==> src/rtl/alu_seq_pkg.sv <==
// Shared definitions for the ALU control sequencer: op_sel encodings,
// FSM state type, ALU opcode constants and multiply loop layout.
// Optional feature macro: ALU_SEQ_MUL_EN (enables the multiply sequence).
package alu_seq_pkg;

    typedef enum logic [1:0] {
        OP_ADD  = 2'b00,
        OP_TWOS = 2'b01,
        OP_SHR2 = 2'b10,
        OP_MUL  = 2'b11
    } op_e;

    typedef enum logic [1:0] {
        ST_IDLE  = 2'd0,
        ST_ISSUE = 2'd1,
        ST_HOLD  = 2'd2,
        ST_DONE  = 2'd3
    } state_e;

    localparam logic [11:0] OPC_LOAD_XB     = 12'b000000001011;
    localparam logic [11:0] OPC_LOAD_YC     = 12'b000000001100;
    localparam logic [11:0] OPC_ADD_BC_AO   = 12'b001000000000;
    localparam logic [11:0] OPC_TWOS_B_AO   = 12'b001000001000;
    localparam logic [11:0] OPC_SHR_B_AO    = 12'b001000000100;
    localparam logic [11:0] OPC_AO_TO_B     = 12'b100000001011;
    localparam logic [11:0] OPC_AND_B_LSBC  = 12'b001000000101;
    localparam logic [11:0] OPC_SHL_B       = 12'b001000010011;
    localparam logic [11:0] OPC_SHR_C       = 12'b000000101010;
    localparam logic [11:0] OPC_BO_TO_B     = 12'b100001001011;
    localparam logic [11:0] OPC_TWOS_B_BO   = 12'b001000011000;
    localparam logic [11:0] OPC_AO_TO_A     = 12'b100000001001;
    localparam logic [11:0] OPC_AND_B_LSBCO = 12'b001110000101;
    localparam logic [11:0] OPC_AO_TO_C     = 12'b010000101100;
    localparam logic [11:0] OPC_ADD_AC      = 12'b000000000000;
    localparam logic [11:0] OPC_CO_TO_C     = 12'b010010001100;

    // Multiply layout: steps 0..2 are the prologue, each loop iteration
    // restarts at MUL_BODY_START; SHR_C is always the second body step.
    localparam logic [5:0] MUL_BODY_START = 6'd3;
    localparam logic [5:0] MUL_SHR_C_POS  = 6'd4;
    localparam logic [5:0] MUL_WRAP_POS   = 6'd10;

`ifdef ALU_SEQ_MUL_EN
    localparam logic MUL_ENABLED = 1'b1;
`else
    localparam logic MUL_ENABLED = 1'b0;
`endif

    function automatic logic op_supported(op_e op);
        return !((op == OP_MUL) && !MUL_ENABLED);
    endfunction

endpackage

==> src/rtl/alu_seq_rom.sv <==
// Step-to-opcode lookup for the ALU sequencer.
// Optional feature macro: ALU_SEQ_MUL_EN (multiply table compiled in).
module alu_seq_rom
    import alu_seq_pkg::*;
#(
    parameter int unsigned MUL_ITER = 5
) (
    input  op_e         op,
    input  logic [5:0]  step,
    input  logic [2:0]  iteration,
    input  logic        corr,
    output logic [11:0] opcode,
    output logic        last
);

`ifdef ALU_SEQ_MUL_EN
    localparam logic [2:0] LAST_ITER = 3'(MUL_ITER - 1);
    logic [5:0] body;
    logic [5:0] slot;
`else
    logic unused_mul_inputs;
    assign unused_mul_inputs = ^{iteration, corr, 3'(MUL_ITER)};
`endif

    // Combinational opcode table; last marks the final step of a sequence
    always_comb begin
        opcode = '0;
        last   = 1'b0;
`ifdef ALU_SEQ_MUL_EN
        body   = '0;
        slot   = '0;
`endif
        case (op)
            OP_ADD: begin
                case (step)
                    6'd0: opcode = OPC_LOAD_XB;
                    6'd1: opcode = OPC_LOAD_YC;
                    6'd2: begin opcode = OPC_ADD_BC_AO; last = 1'b1; end
                    default: ;
                endcase
            end
            OP_TWOS: begin
                case (step)
                    6'd0: opcode = OPC_LOAD_XB;
                    6'd1: begin opcode = OPC_TWOS_B_AO; last = 1'b1; end
                    default: ;
                endcase
            end
            OP_SHR2: begin
                case (step)
                    6'd0: opcode = OPC_LOAD_XB;
                    6'd1: opcode = OPC_SHR_B_AO;
                    6'd2: opcode = OPC_AO_TO_B;
                    6'd3: begin opcode = OPC_SHR_B_AO; last = 1'b1; end
                    default: ;
                endcase
            end
`ifdef ALU_SEQ_MUL_EN
            OP_MUL: begin
                if (step < MUL_BODY_START) begin
                    case (step)
                        6'd0:    opcode = OPC_LOAD_XB;
                        6'd1:    opcode = OPC_LOAD_YC;
                        default: opcode = OPC_AND_B_LSBC;
                    endcase
                end else begin
                    // Slots 2..3 hold the sign correction; without it the body
                    // index skips over them so step numbering stays contiguous.
                    body = step - MUL_BODY_START;
                    slot = (corr || (body < 6'd2)) ? body : body + 6'd2;
                    case (slot)
                        6'd0: opcode = OPC_SHL_B;
                        6'd1: opcode = OPC_SHR_C;
                        6'd2: opcode = OPC_BO_TO_B;
                        6'd3: opcode = OPC_TWOS_B_BO;
                        6'd4: opcode = OPC_AO_TO_A;
                        6'd5: opcode = OPC_BO_TO_B;
                        6'd6: opcode = OPC_AND_B_LSBCO;
                        6'd7: opcode = OPC_AO_TO_C;
                        6'd8: opcode = OPC_ADD_AC;
                        6'd9: opcode = OPC_CO_TO_C;
                        default: ;
                    endcase
                    last = (iteration == LAST_ITER) && (slot == 6'd9);
                end
            end
`endif
            default: ;
        endcase
    end

endmodule

==> src/rtl/alu_sequencer.sv <==
// ALU control sequencer: issues a fixed opcode sequence per op_sel,
// holding each opcode STEP_CYCLES cycles, then pulses done.
// Optional feature macro: ALU_SEQ_MUL_EN (multiply sequence; without it
// op_sel=11 completes immediately with err).
module alu_sequencer
    import alu_seq_pkg::*;
#(
    parameter int unsigned STEP_CYCLES = 7,
    parameter int unsigned MUL_ITER    = 5
) (
    input  logic        CLK,
    input  logic        RST_N,
    input  logic        start,
    input  logic [1:0]  op_sel,
    input  logic        z_msb,
    output logic [11:0] opcode,
    output logic        opcode_valid,
    output logic        busy,
    output logic        done,
    output logic        err
);

    localparam logic [7:0] HOLD_LAST = 8'(STEP_CYCLES - 1);
    localparam logic [2:0] LAST_ITER = 3'(MUL_ITER - 1);

    state_e      state_q;
    op_e         op_q;
    op_e         op_in;
    op_e         rom_op;
    logic [5:0]  step_q;
    logic [5:0]  nxt_step;
    logic [2:0]  iter_q;
    logic [2:0]  nxt_iter;
    logic [7:0]  hold_q;
    logic        corr_q;
    logic        corr_nxt;
    logic        last_q;
    logic        step_end;
    logic [11:0] rom_opcode;
    logic        rom_last;

    assign op_in    = op_e'(op_sel);
    assign step_end = (hold_q == HOLD_LAST);

    // Next-step pointer fed to the ROM; the ROM output is registered on the
    // edge that starts that step, so z_msb is sampled in SHR_C's final cycle.
    always_comb begin
        rom_op   = op_q;
        nxt_step = step_q + 6'd1;
        nxt_iter = iter_q;
        corr_nxt = corr_q;
        if (state_q == ST_IDLE) begin
            rom_op   = op_in;
            nxt_step = '0;
            nxt_iter = '0;
            corr_nxt = 1'b0;
        end else if (op_q == OP_MUL) begin
            if ((step_q == MUL_SHR_C_POS) && (iter_q == LAST_ITER) && z_msb)
                corr_nxt = 1'b1;
            if ((step_q == MUL_WRAP_POS) && (iter_q != LAST_ITER)) begin
                nxt_step = MUL_BODY_START;
                nxt_iter = iter_q + 3'd1;
            end
        end
    end

    alu_seq_rom #(
        .MUL_ITER (MUL_ITER)
    ) u_rom (
        .op        (rom_op),
        .step      (nxt_step),
        .iteration (nxt_iter),
        .corr      (corr_nxt),
        .opcode    (rom_opcode),
        .last      (rom_last)
    );

    // Sequencer FSM with registered outputs
    always_ff @(posedge CLK or negedge RST_N) begin
        if (!RST_N) begin
            state_q      <= ST_IDLE;
            op_q         <= OP_ADD;
            step_q       <= '0;
            iter_q       <= '0;
            hold_q       <= '0;
            corr_q       <= 1'b0;
            last_q       <= 1'b0;
            opcode       <= '0;
            opcode_valid <= 1'b0;
            busy         <= 1'b0;
            done         <= 1'b0;
            err          <= 1'b0;
        end else begin
            case (state_q)
                ST_IDLE: begin
                    if (start) begin
                        op_q <= op_in;
                        busy <= 1'b1;
                        if (!op_supported(op_in)) begin
                            state_q <= ST_DONE;
                            done    <= 1'b1;
                            err     <= 1'b1;
                        end else begin
                            state_q      <= ST_ISSUE;
                            opcode       <= rom_opcode;
                            opcode_valid <= 1'b1;
                            last_q       <= rom_last;
                            step_q       <= nxt_step;
                            iter_q       <= nxt_iter;
                            corr_q       <= corr_nxt;
                            hold_q       <= '0;
                        end
                    end
                end
                ST_ISSUE, ST_HOLD: begin
                    if (step_end) begin
                        if (last_q) begin
                            state_q      <= ST_DONE;
                            opcode       <= '0;
                            opcode_valid <= 1'b0;
                            done         <= 1'b1;
                        end else begin
                            state_q <= ST_ISSUE;
                            opcode  <= rom_opcode;
                            last_q  <= rom_last;
                            step_q  <= nxt_step;
                            iter_q  <= nxt_iter;
                            corr_q  <= corr_nxt;
                            hold_q  <= '0;
                        end
                    end else begin
                        state_q <= ST_HOLD;
                        hold_q  <= hold_q + 8'd1;
                    end
                end
                ST_DONE: begin
                    state_q <= ST_IDLE;
                    op_q    <= OP_ADD;
                    step_q  <= '0;
                    iter_q  <= '0;
                    hold_q  <= '0;
                    corr_q  <= 1'b0;
                    last_q  <= 1'b0;
                    busy    <= 1'b0;
                    done    <= 1'b0;
                    err     <= 1'b0;
                end
                default: state_q <= ST_IDLE;
            endcase
        end
    end

endmodule

==> config.mk <==
export PLATFORM = asap7
export DESIGN_NAME = alu_sequencer
export DESIGN_NICKNAME = d
export VERILOG_FILES = /design/src/rtl/alu_seq_pkg.sv /design/src/rtl/alu_seq_rom.sv /design/src/rtl/alu_sequencer.sv
export SDC_FILE = /design/constraint.sdc
export NUM_CORES = 1
export LEC_CHECK = 0
export ABC_AREA = 1
export BUFFER_PORTS_ARGS = -buffer_cell BUFx4_ASAP7_75t_R
export CAP_MARGIN = 20
export CORE_AREA = 1 1 9.5 8
export CORNER = WC
export DETAILED_ROUTE_END_ITERATION = 6
export DIE_AREA = 0 0 10.5 9
export HOLD_SLACK_MARGIN = 6.0
export PLACE_DENSITY = 0.74
export SLEW_MARGIN = 20
export SYNTH_ARGS = -nofsm -noshare
export SYNTH_HDL_FRONTEND = slang
export SYNTH_SLANG_ARGS = --single-unit
==> constraint.sdc <==
# times in ps, capacitances in fF
create_clock -name CLK -period 1340 [get_ports CLK]
set_clock_uncertainty 15 [all_clocks]
set_input_delay 201 -clock CLK [delete_from_list [all_inputs] [get_ports CLK]]
set_output_delay 201 -clock CLK [all_outputs]
set_load 1 [all_outputs]
==> metrics.txt, run 1 <==
outcome=complete, no violations; CORE AREA=around 57 um^2; setup violators final=0; vias in the first global route=between 1500 and 2000; register area=approximately 12 um^2; P_sw=between 60 and 70 uW; CP startpoint kind=register; total grt overflow=0; Int Power=~73 uW; largest net degree at the start of global routing=32; Worst-Margin Slew=~130 ps; WL/cell=1.50 um; Synth Area per Inst=about 0.13 um^2; switch share=46.9%; die span in y=9 um; Vias/cell=about 6.2; clock slew at reported path FFs=50 ps; headroom to the max-slew limit=between 50% and 60%; area delta synth->final=14.0%; R2R depth=8; worst-path fanout max=10; post-layout util=around three fifths; io pins=22; DRC=0; via count=2027; n_diodes=0; grt peak-use layer=M2; PwrDens=about 4000 nW/um^2; Fin Setup TNS=0 ps; Period Utilization, post-route=between 40% and 50%; Tmin final=about 570 ps; Final ANT Viol Nets=0; Layout fillers=around 330; Hold Crit Depth=1; global routing usage on M2=about 16%; yosys warns=1; Worst Hold Class=register to register; M3 Track Usage GR=14.1%; Combinational Power Share=61.4%; gp weighted congestion=around 0.55; total CTS buffers=5; dominant synthesized flop cell=DFFASRHQNx1; M4 usage in global routing=under 10%; Sequential Power Share=27.6%; CTS sink count=31; most frequent cells in the layout=38 x INVx1, 31 x DFFASRHQNx1, 31 x TIEHIx1; Clk Latency, worst-skew pair=77 ps; register area share after synthesis=38.5%; GRT Total Usage=roughly 7%; Max-cap violations=0; hold buffer count at CTS=0; element type at the critical path end=register; Slew Viols, Final=0; WS Path Type=register to register; post_cts resized=0; clock group share of total power=between 10% and 20%; Leak=approximately 330 nW; R2R Setup Slk=~770 ps; final net count=about 280; Crit path required time=between 1000 and 1500 ps; Synth async-reset ratio=between 90% and 100%; I/O Buffers=14; global-route wire length before repair=~850 um; Synth cell types=33; Detailed Place HPWL=~380 um; RSZ-0062 raised after global routing=false; f_max=~1700 MHz; most common cell after layout, fill and taps aside=INVx1; Synth Register Bits=31; H-tree depth=2; 1st-iter DRT viols=20; Synth top area share=approximately two fifths; multi-input logic area=about 16 um^2; Total Wirelength=slightly below 500 um; DRT Pass-1 Iters=2; Mapped Cells=between 200 and 250; Clock Tree Root=BUFx2; post-CTS setup repair buffer count=0; Hold Vio Cnt, Final=0; share of layout cells above drive strength 1=about a fifth; Post-Syn Area=30.5 um^2; CTS max path bufs=2; Starting Density=a little over half; WP data arrival=around 600 ps; cell taking the most area after synthesis=DFFASRHQNx1; worst vdd ir=around 0.94 mV; CTS tree=built; num rows=25; Chip Width=approximately 11 um; ranking of synthesized cells by area=DFFASRHQNx1 38%, NOR2x1 6.6%, INVx1 5.4%; Die ar.=around 95 um^2
-- cells by family after synthesis --
| group | synth area share, % |
|---|---|
| AND/OR/NAND/NOR | 27.2 |
| buffers and inverters | 9.69 |
| AO/OA/AOI/OAI | 19.7 |
| flip-flops | 38.5 |
| XOR/XNOR | 4.73 |
| other | 0.286 |
-- stage by stage --
| step | power, mW | setup slack (ps) | std cells | hold slack (ps) | area [um^2] |
|---|---|---|---|---|---|
| global placement | 0.123 | 782 | 319 | 76.4 | 34.0 |
| global route | 0.145 | 743 | 327 | 79.9 | 34.8 |
| finish | 0.138 | 768 | 327 | 75.9 | 34.8 |
| detailed placement | 0.124 | 778 | 319 | 77.8 | 34.0 |
| floorplan | 0.113 | 833 | 267 | 73.1 | 32.1 |
| CTS | 0.139 | 765 | 327 | 76.9 | 34.8 |
-- flip-flops by register name (all words and copies together) (netlist names), 2 cells and up --
| name | flops |
|---|---|
| state_q | 2 |
| iter_q | 3 |
| step_q | 6 |
| op_q | 2 |
| opcode | 5 |
| hold_q | 8 |
-- layer usage --
layer	wire, um	share of wire (%)
M4	44	9.0
M6	0	0
M3	230	47
M2	203	41
M5	13	2.6
M7	0	0
-- final cells by class --
type                    instances  share of cell area [%]
multi-input cells             144                    45.2
flip-flops and latches         31                    33.7
inverters                      43                    5.78
tie cells                      37                    4.65
well taps                      50                    4.19
repair buffers                 14                    4.10
clock buffers                   7                    2.13
clock inverters                 1                   0.209
-- Yosys cell counts, types with 3 or more instances --
library cell,count
AND2x2,10
AND3x1,13
AO21x1,10
AO22x1,7
AO32x1,3
AOI21x1,12
BUFx2,11
DFFASRHQNx1,31
INVx1,38
NAND2x1,15
NAND2x2,3
NAND3x1,5
NOR2x1,23
NOR3x1,3
OA21x2,4
OAI21x1,12
OR3x1,4
XOR2x2,9
-- final timing paths --
path | from | to
setup / recovery | state_q[0] | step_q[2]
hold / removal | hold_q[1] | hold_q[1]
setup reg to reg | state_q[0] | step_q[2]
hold reg to reg | hold_q[1] | hold_q[1]
max in group asynchronous | RST_N | step_q[3]
min in group asynchronous | RST_N | err
-- power by group through the flow --
| stage | sequential (mW) | clock [mW] | combinational [mW] |
|---|---|---|---|
| floorplan | 0.0373 | 0 | 0.0758 |
| global placement | 0.0386 | 0 | 0.0848 |
| detailed placement | 0.0388 | 0 | 0.0853 |
| CTS | 0.0382 | 0.0156 | 0.0856 |
| global route | 0.0387 | 0.0163 | 0.0900 |
| finish | 0.0381 | 0.0152 | 0.0850 |
-- critical path, stage by stage, from the launching register on --
cell and delay [ps]:
DFFASRHQNx1 131, NAND2x2 68, NAND2x2 44, INVx4 33
OAI21x1 58, NAND3x2 67, NOR2x1 52, AO21x1 45
AOI21x1 20
(Power assumes the default switching activity.)
==> run 2, diff against run 1 <==
==> constraint.sdc (replaced) <==
# times in ps, capacitances in fF
create_clock -name CLK -period 540 [get_ports CLK]
set_clock_uncertainty 15 [all_clocks]
set_input_delay 81 -clock CLK [delete_from_list [all_inputs] [get_ports CLK]]
set_output_delay 81 -clock CLK [all_outputs]
set_load 1 [all_outputs]
==> run 2 against run 1 <==
Maximum frequency up 14%. Largest cell class unchanged. Sequential power up 150%. Total power rose to 2.5 times the previous value. Critical path depth unchanged. Register-to-register slack worse by 730 ps. Combinational power rose to 2.6 times the previous value. Clock power up 150%. Critical endpoint unchanged.
==> metrics.txt, run 2 (synthesized netlist as in run 1, its figures left out) <==
Finished Layout Cells=336; Max-cap violations=0; largest net degree at the start of global routing=32; CORE AREA=around 57 um^2; element type at the critical path end=register; fin area=around 36 um^2; Clock Tree Root=BUFx2; most common cell after layout, fill and taps aside=INVx1; CTS sink count=31; Place WS=roughly 50 ps; final net count=roughly 290; worst-path fanout max=7; io pins=22; total grt overflow=0; DRC=0; total CTS buffers=5; Chip Width=between 10 and 15 um; die span in y=9 um; CP startpoint kind=register; PwrDens=roughly 9900 nW/um^2; Slew Viols, Final=0; headroom to the max-slew limit=about two thirds; hold slack=between 20 and 25 ps; Worst-Margin Slew=108 ps; biggest regs=hold_q (8), step_q (6), opcode (5); Detailed Place HPWL=between 300 and 400 um; WL/cell=1.49 um; gp weighted congestion=between 0.5 and 0.6; via count=just over 2000; GRT Total Usage=approximately 7%; Reg with most FFs=hold_q; WP data arrival=about 530 ps; num rows=25; setup violators final=0; most frequent cells in the layout=38 x INVx1, 31 x DFFASRHQNx1, 31 x TIEHIx1; Fin Setup TNS=0 ps; Final ANT Viol Nets=0; Worst Hold Class=primary input to async pin; WS Path Type=register to register; placed inst area=between 30 and 40 um^2; 1st-iter DRT viols=18; Leak=approximately 340 nW; Vias/cell=between 6 and 7; DRT Pass-1 Iters=2; Tmin final=501 ps; worst vdd ir=around 2.8 mV; Final Power=around 350 uW; Die ar.=94.5 um^2; n_diodes=0; area delta synth->final=16.2%; post-layout util=62.4%; CTS max path bufs=2; I/O Buffers=14; Crit path required time=568 ps; Period Utilization, post-route=about 93%; CTS tree=built; placed insts=around 330; Total Wirelength=about 500 um; f_max=2000 MHz; post-CTS setup repair buffer count=0; global-route wire length before repair=about 850 um; share of layout cells above drive strength 1=between 20% and 30%; Starting Density=a little over half; RSZ-0062 raised after global routing=false; H-tree depth=2; max reg flops=8; Hold Vio Cnt, Final=0; Layout fillers=310; clock slew at reported path FFs=around 52 ps; vias in the first global route=between 1500 and 2000; Clk Latency, worst-skew pair=roughly 77 ps; outcome=complete, no violations; setup slack after layout=just under 40 ps
## run 2: cell types whose count changed in the layout (fill, tap and decap cells not counted)
| cell | before | now |
|---|---|---|
| BUFx2 | 5 | 13 |
| BUFx3 | 0 | 1 |
## run 2: timing repair
| item | CTS | global route |
|---|---|---|
| gates resized for setup | 0 | 0 |
| endpoints found under the hold margin | 31 | 0 |
| hold buffers | 1 | 0 |
## run 2: final cells by class
type,count,area (um^2),share of cell area (%)
timing repair buffer,23,2.10,5.91
clock inverter,1,0.0729,0.205
multi-input combinational,144,15.7,44.4
tap,50,1.46,4.11
inverter,43,2.01,5.67
sequential,31,11.8,33.1
clock buffer,7,0.744,2.09
tie,37,1.62,4.56
## run 2: worst paths after layout
kind | depth (start not counted) | end | slack, ps | from
max reg2reg | 8 | step_q[2] | 39 | state_q[0]
min reg2reg | 1 | iter_q[1] | 76 | iter_q[1]
min | 2 | busy | 20 | RST_N
max in group asynchronous | 2 | step_q[3] | 448 | RST_N
min in group CLK | 2 | op_q[0] | 30 | op_sel[0]
max | 8 | step_q[2] | 39 | state_q[0]
## run 2: worst max-delay path, stage by stage (launching register included)
cell and delay [ps]:
DFFASRHQNx1 132, NAND2x2 56, NAND2x2 38, NOR2x1 30, NOR2x1 35, NAND3x2 47
NOR2x1 46, AO21x1 44, AOI21x1 20
## run 2: where the power goes
part	internal [mW]	leakage, nW	total, mW	switching [mW]
clock	0.0189	13.3	0.0379	0.0189
combinational	0.0940	256	0.220	0.126
sequential	0.0757	65.8	0.0944	0.0186
total	0.189	336	0.352	0.163
## run 2: per-layer routing
layer / track usage, % / vias up / routed length (um)
M5: 2.09 / 0 / 12
M4: 2.44 / 15 / 47
M6: 0 / 0 / 0
M2: 16.1 / 1131 / 206
M7: 0 / - / 0
M3: 14.0 / 107 / 235
M1: - / 809 / -
==> run 3, diff against run 2 <==
==> constraint.sdc (replaced) <==
# times in ps, capacitances in fF
create_clock -name CLK -period 607 [get_ports CLK]
set_clock_uncertainty 15 [all_clocks]
set_input_delay 91.05 -clock CLK [delete_from_list [all_inputs] [get_ports CLK]]
set_output_delay 91.05 -clock CLK [all_outputs]
set_load 1 [all_outputs]
==> run 3 against run 2 <==
Register-to-register slack about the same. Die area did not move. Maximum frequency decreased by 12%. Via count fell by 0.19%. Sequential share of layout area grew 0.59 points. Sequential power shrank 11%. Global-route usage grew 0.21 points. Combinational power is 14% lower. Sequential cell count stayed put. Critical path type unchanged. Largest cell class unchanged.
==> metrics.txt, run 3 (synthesized netlist as in run 1, its figures left out) <==
CTS sink count=31; post_cts resized=0; M3 WL post-DR=approximately 240 um; vias in the first global route=1957; routed length on M2=about 220 um; PwrDens=8740 nW/um^2; worst-path cell chain=NOR2x2 > INVx3 > NAND2x2 > INVx4 > OAI21x1 > NAND3x2 > NOR2x1 > AO21x1 > AOI21x1; worst vdd ir=slightly above 2 mV; setup slack after layout=roughly 38 ps; Final Power=305 uW; total CTS buffers=5; DRC=0; M3 Track Usage GR=approximately 14%; CORE AREA=about 57 um^2; GRT Total Usage=under 10%; most common cell after layout, fill and taps aside=INVx1; Vias/cell=between 6 and 7; I/O Buffers=14; Reg with most FFs=hold_q; area delta synth->final=14.2%; setup violators final=0; Die ar.=about 95 um^2; biggest regs=hold_q (8), step_q (6), opcode (5); Clock Tree Root=BUFx2; Layout fillers=315; largest net degree at the start of global routing=32; n_diodes=0; Period Utilization, post-route=a little over nine tenths; Place WS=53.2 ps; headroom to the max-slew limit=roughly 57%; Final ANT Viol Nets=0; die span in y=9 um; share of layout cells above drive strength 1=between 20% and 30%; slowest stage delay, CP=between 100 and 150 ps; M4 usage in global routing=2.39%; gp weighted congestion=~0.57; Starting Density=a little over half; Max-cap violations=0; reg2reg end=step_q[2]; Hold Vio Cnt, Final=0; Fin Setup TNS=0 ps; 1st-iter DRT viols=33; io pins=22; CTS max path bufs=2; global-route wire length before repair=888 um; Leak=roughly 330 nW; DRT Pass-1 Iters=2; Total Wirelength=~510 um; Chip Width=approximately 11 um; reg-to-reg startpoint=state_q[0]; via count=approximately 2000; element type at the critical path end=register; f_max=1760 MHz; worst-path fanout max=10; M4 Routed Length=39 um; WL/cell=roughly 1.5 um; R2R depth=9; Detailed Place HPWL=roughly 390 um; Worst-Margin Slew=around 140 ps; Finished Layout Cells=~330; CTS tree=built; final net count=between 200 and 300; Tmin final=roughly 570 ps; WS Path Type=register to register; max reg flops=8; R2R Setup Slk=~38 ps; Worst Hold Class=primary input to async pin; most frequent cells in the layout=38 x INVx1, 31 x DFFASRHQNx1, 31 x TIEHIx1; placed insts=321; Slew Viols, Final=0; CP startpoint kind=register; total grt overflow=0; WP data arrival=~600 ps; Clk Latency, worst-skew pair=between 70 and 80 ps; slowest CP cell=DFFASRHQNx1; H-tree depth=2; Crit path required time=between 600 and 700 ps; clock slew at reported path FFs=48 ps; grt peak-use layer=M2; RSZ-0062 raised after global routing=false; outcome=complete, no violations; global routing usage on M2=approximately 17%; num rows=25; hold buffer count at CTS=0; post-CTS setup repair buffer count=0
## run 3: cell count changes in the layout (fill, tap and decap cells not counted), sizes merged
cell and delta:
INV -1, BUF -6
## run 3: routing by layer
| layer | part of all wire, % | up-vias |
|---|---|---|
| M3 | 47 | 94 |
| M7 | 0 | - |
| M5 | 2.8 | 0 |
| M2 | 43 | 1152 |
| M4 | 7.7 | 17 |
| M6 | 0 | 0 |
| M1 | - | 795 |
## run 3: through the flow
stage	hold WS, ps	instance area (um^2)	util (%)
2_1_floorplan	47.8	32.1	-
3_3_place_gp	76.2	34.2	60.1
3_5_place_dp	77.4	34.2	60.1
4_1_cts	11.6	34.9	61.3
5_1_grt	8.14	34.9	61.3
6_report	12.3	34.9	61.3
## run 3: layout make-up
| type | instances | area [um^2] | area share (%) |
|---|---|---|---|
| Tap cell | 50 | 1.46 | 4.18 |
| Multi-Input combinational cell | 144 | 15.7 | 45.2 |
| Timing Repair Buffer | 16 | 1.57 | 4.52 |
| Tie cell | 37 | 1.62 | 4.64 |
| Inverter | 43 | 2.01 | 5.77 |
| Clock buffer | 8 | 0.714 | 2.05 |
| Sequential cell | 31 | 11.8 | 33.7 |
## run 3: how the worst max path moves through the flow
stage / startpoint / endpoint / slack [ps] / cells past startpoint
after global routing: state_q[0] / step_q[2] / 20 / 9
after detailed placement: state_q[0] / step_q[2] / 53 / 9
after floorplan: state_q[0] / step_q[2] / 100 / 8
after global placement: state_q[0] / step_q[2] / 59 / 9
final: state_q[0] / step_q[2] / 38 / 9
after CTS: state_q[0] / step_q[2] / 41 / 9
## run 3: power by group
| part | switching (mW) | internal (mW) | total, mW |
|---|---|---|---|
| clock | 0.0160 | 0.0144 | 0.0305 |
| sequential | 0.0168 | 0.0674 | 0.0843 |
| combinational | 0.111 | 0.0785 | 0.190 |
| total | 0.144 | 0.160 | 0.305 |
## run 3: critical path: cells and delay by family (launching register included)
kind	cells	cell delay, ps
and+or+nand+nor	4	200
buffers and inverters	2	62
AOI/OAI and AO/OA	3	124
DFF	1	127
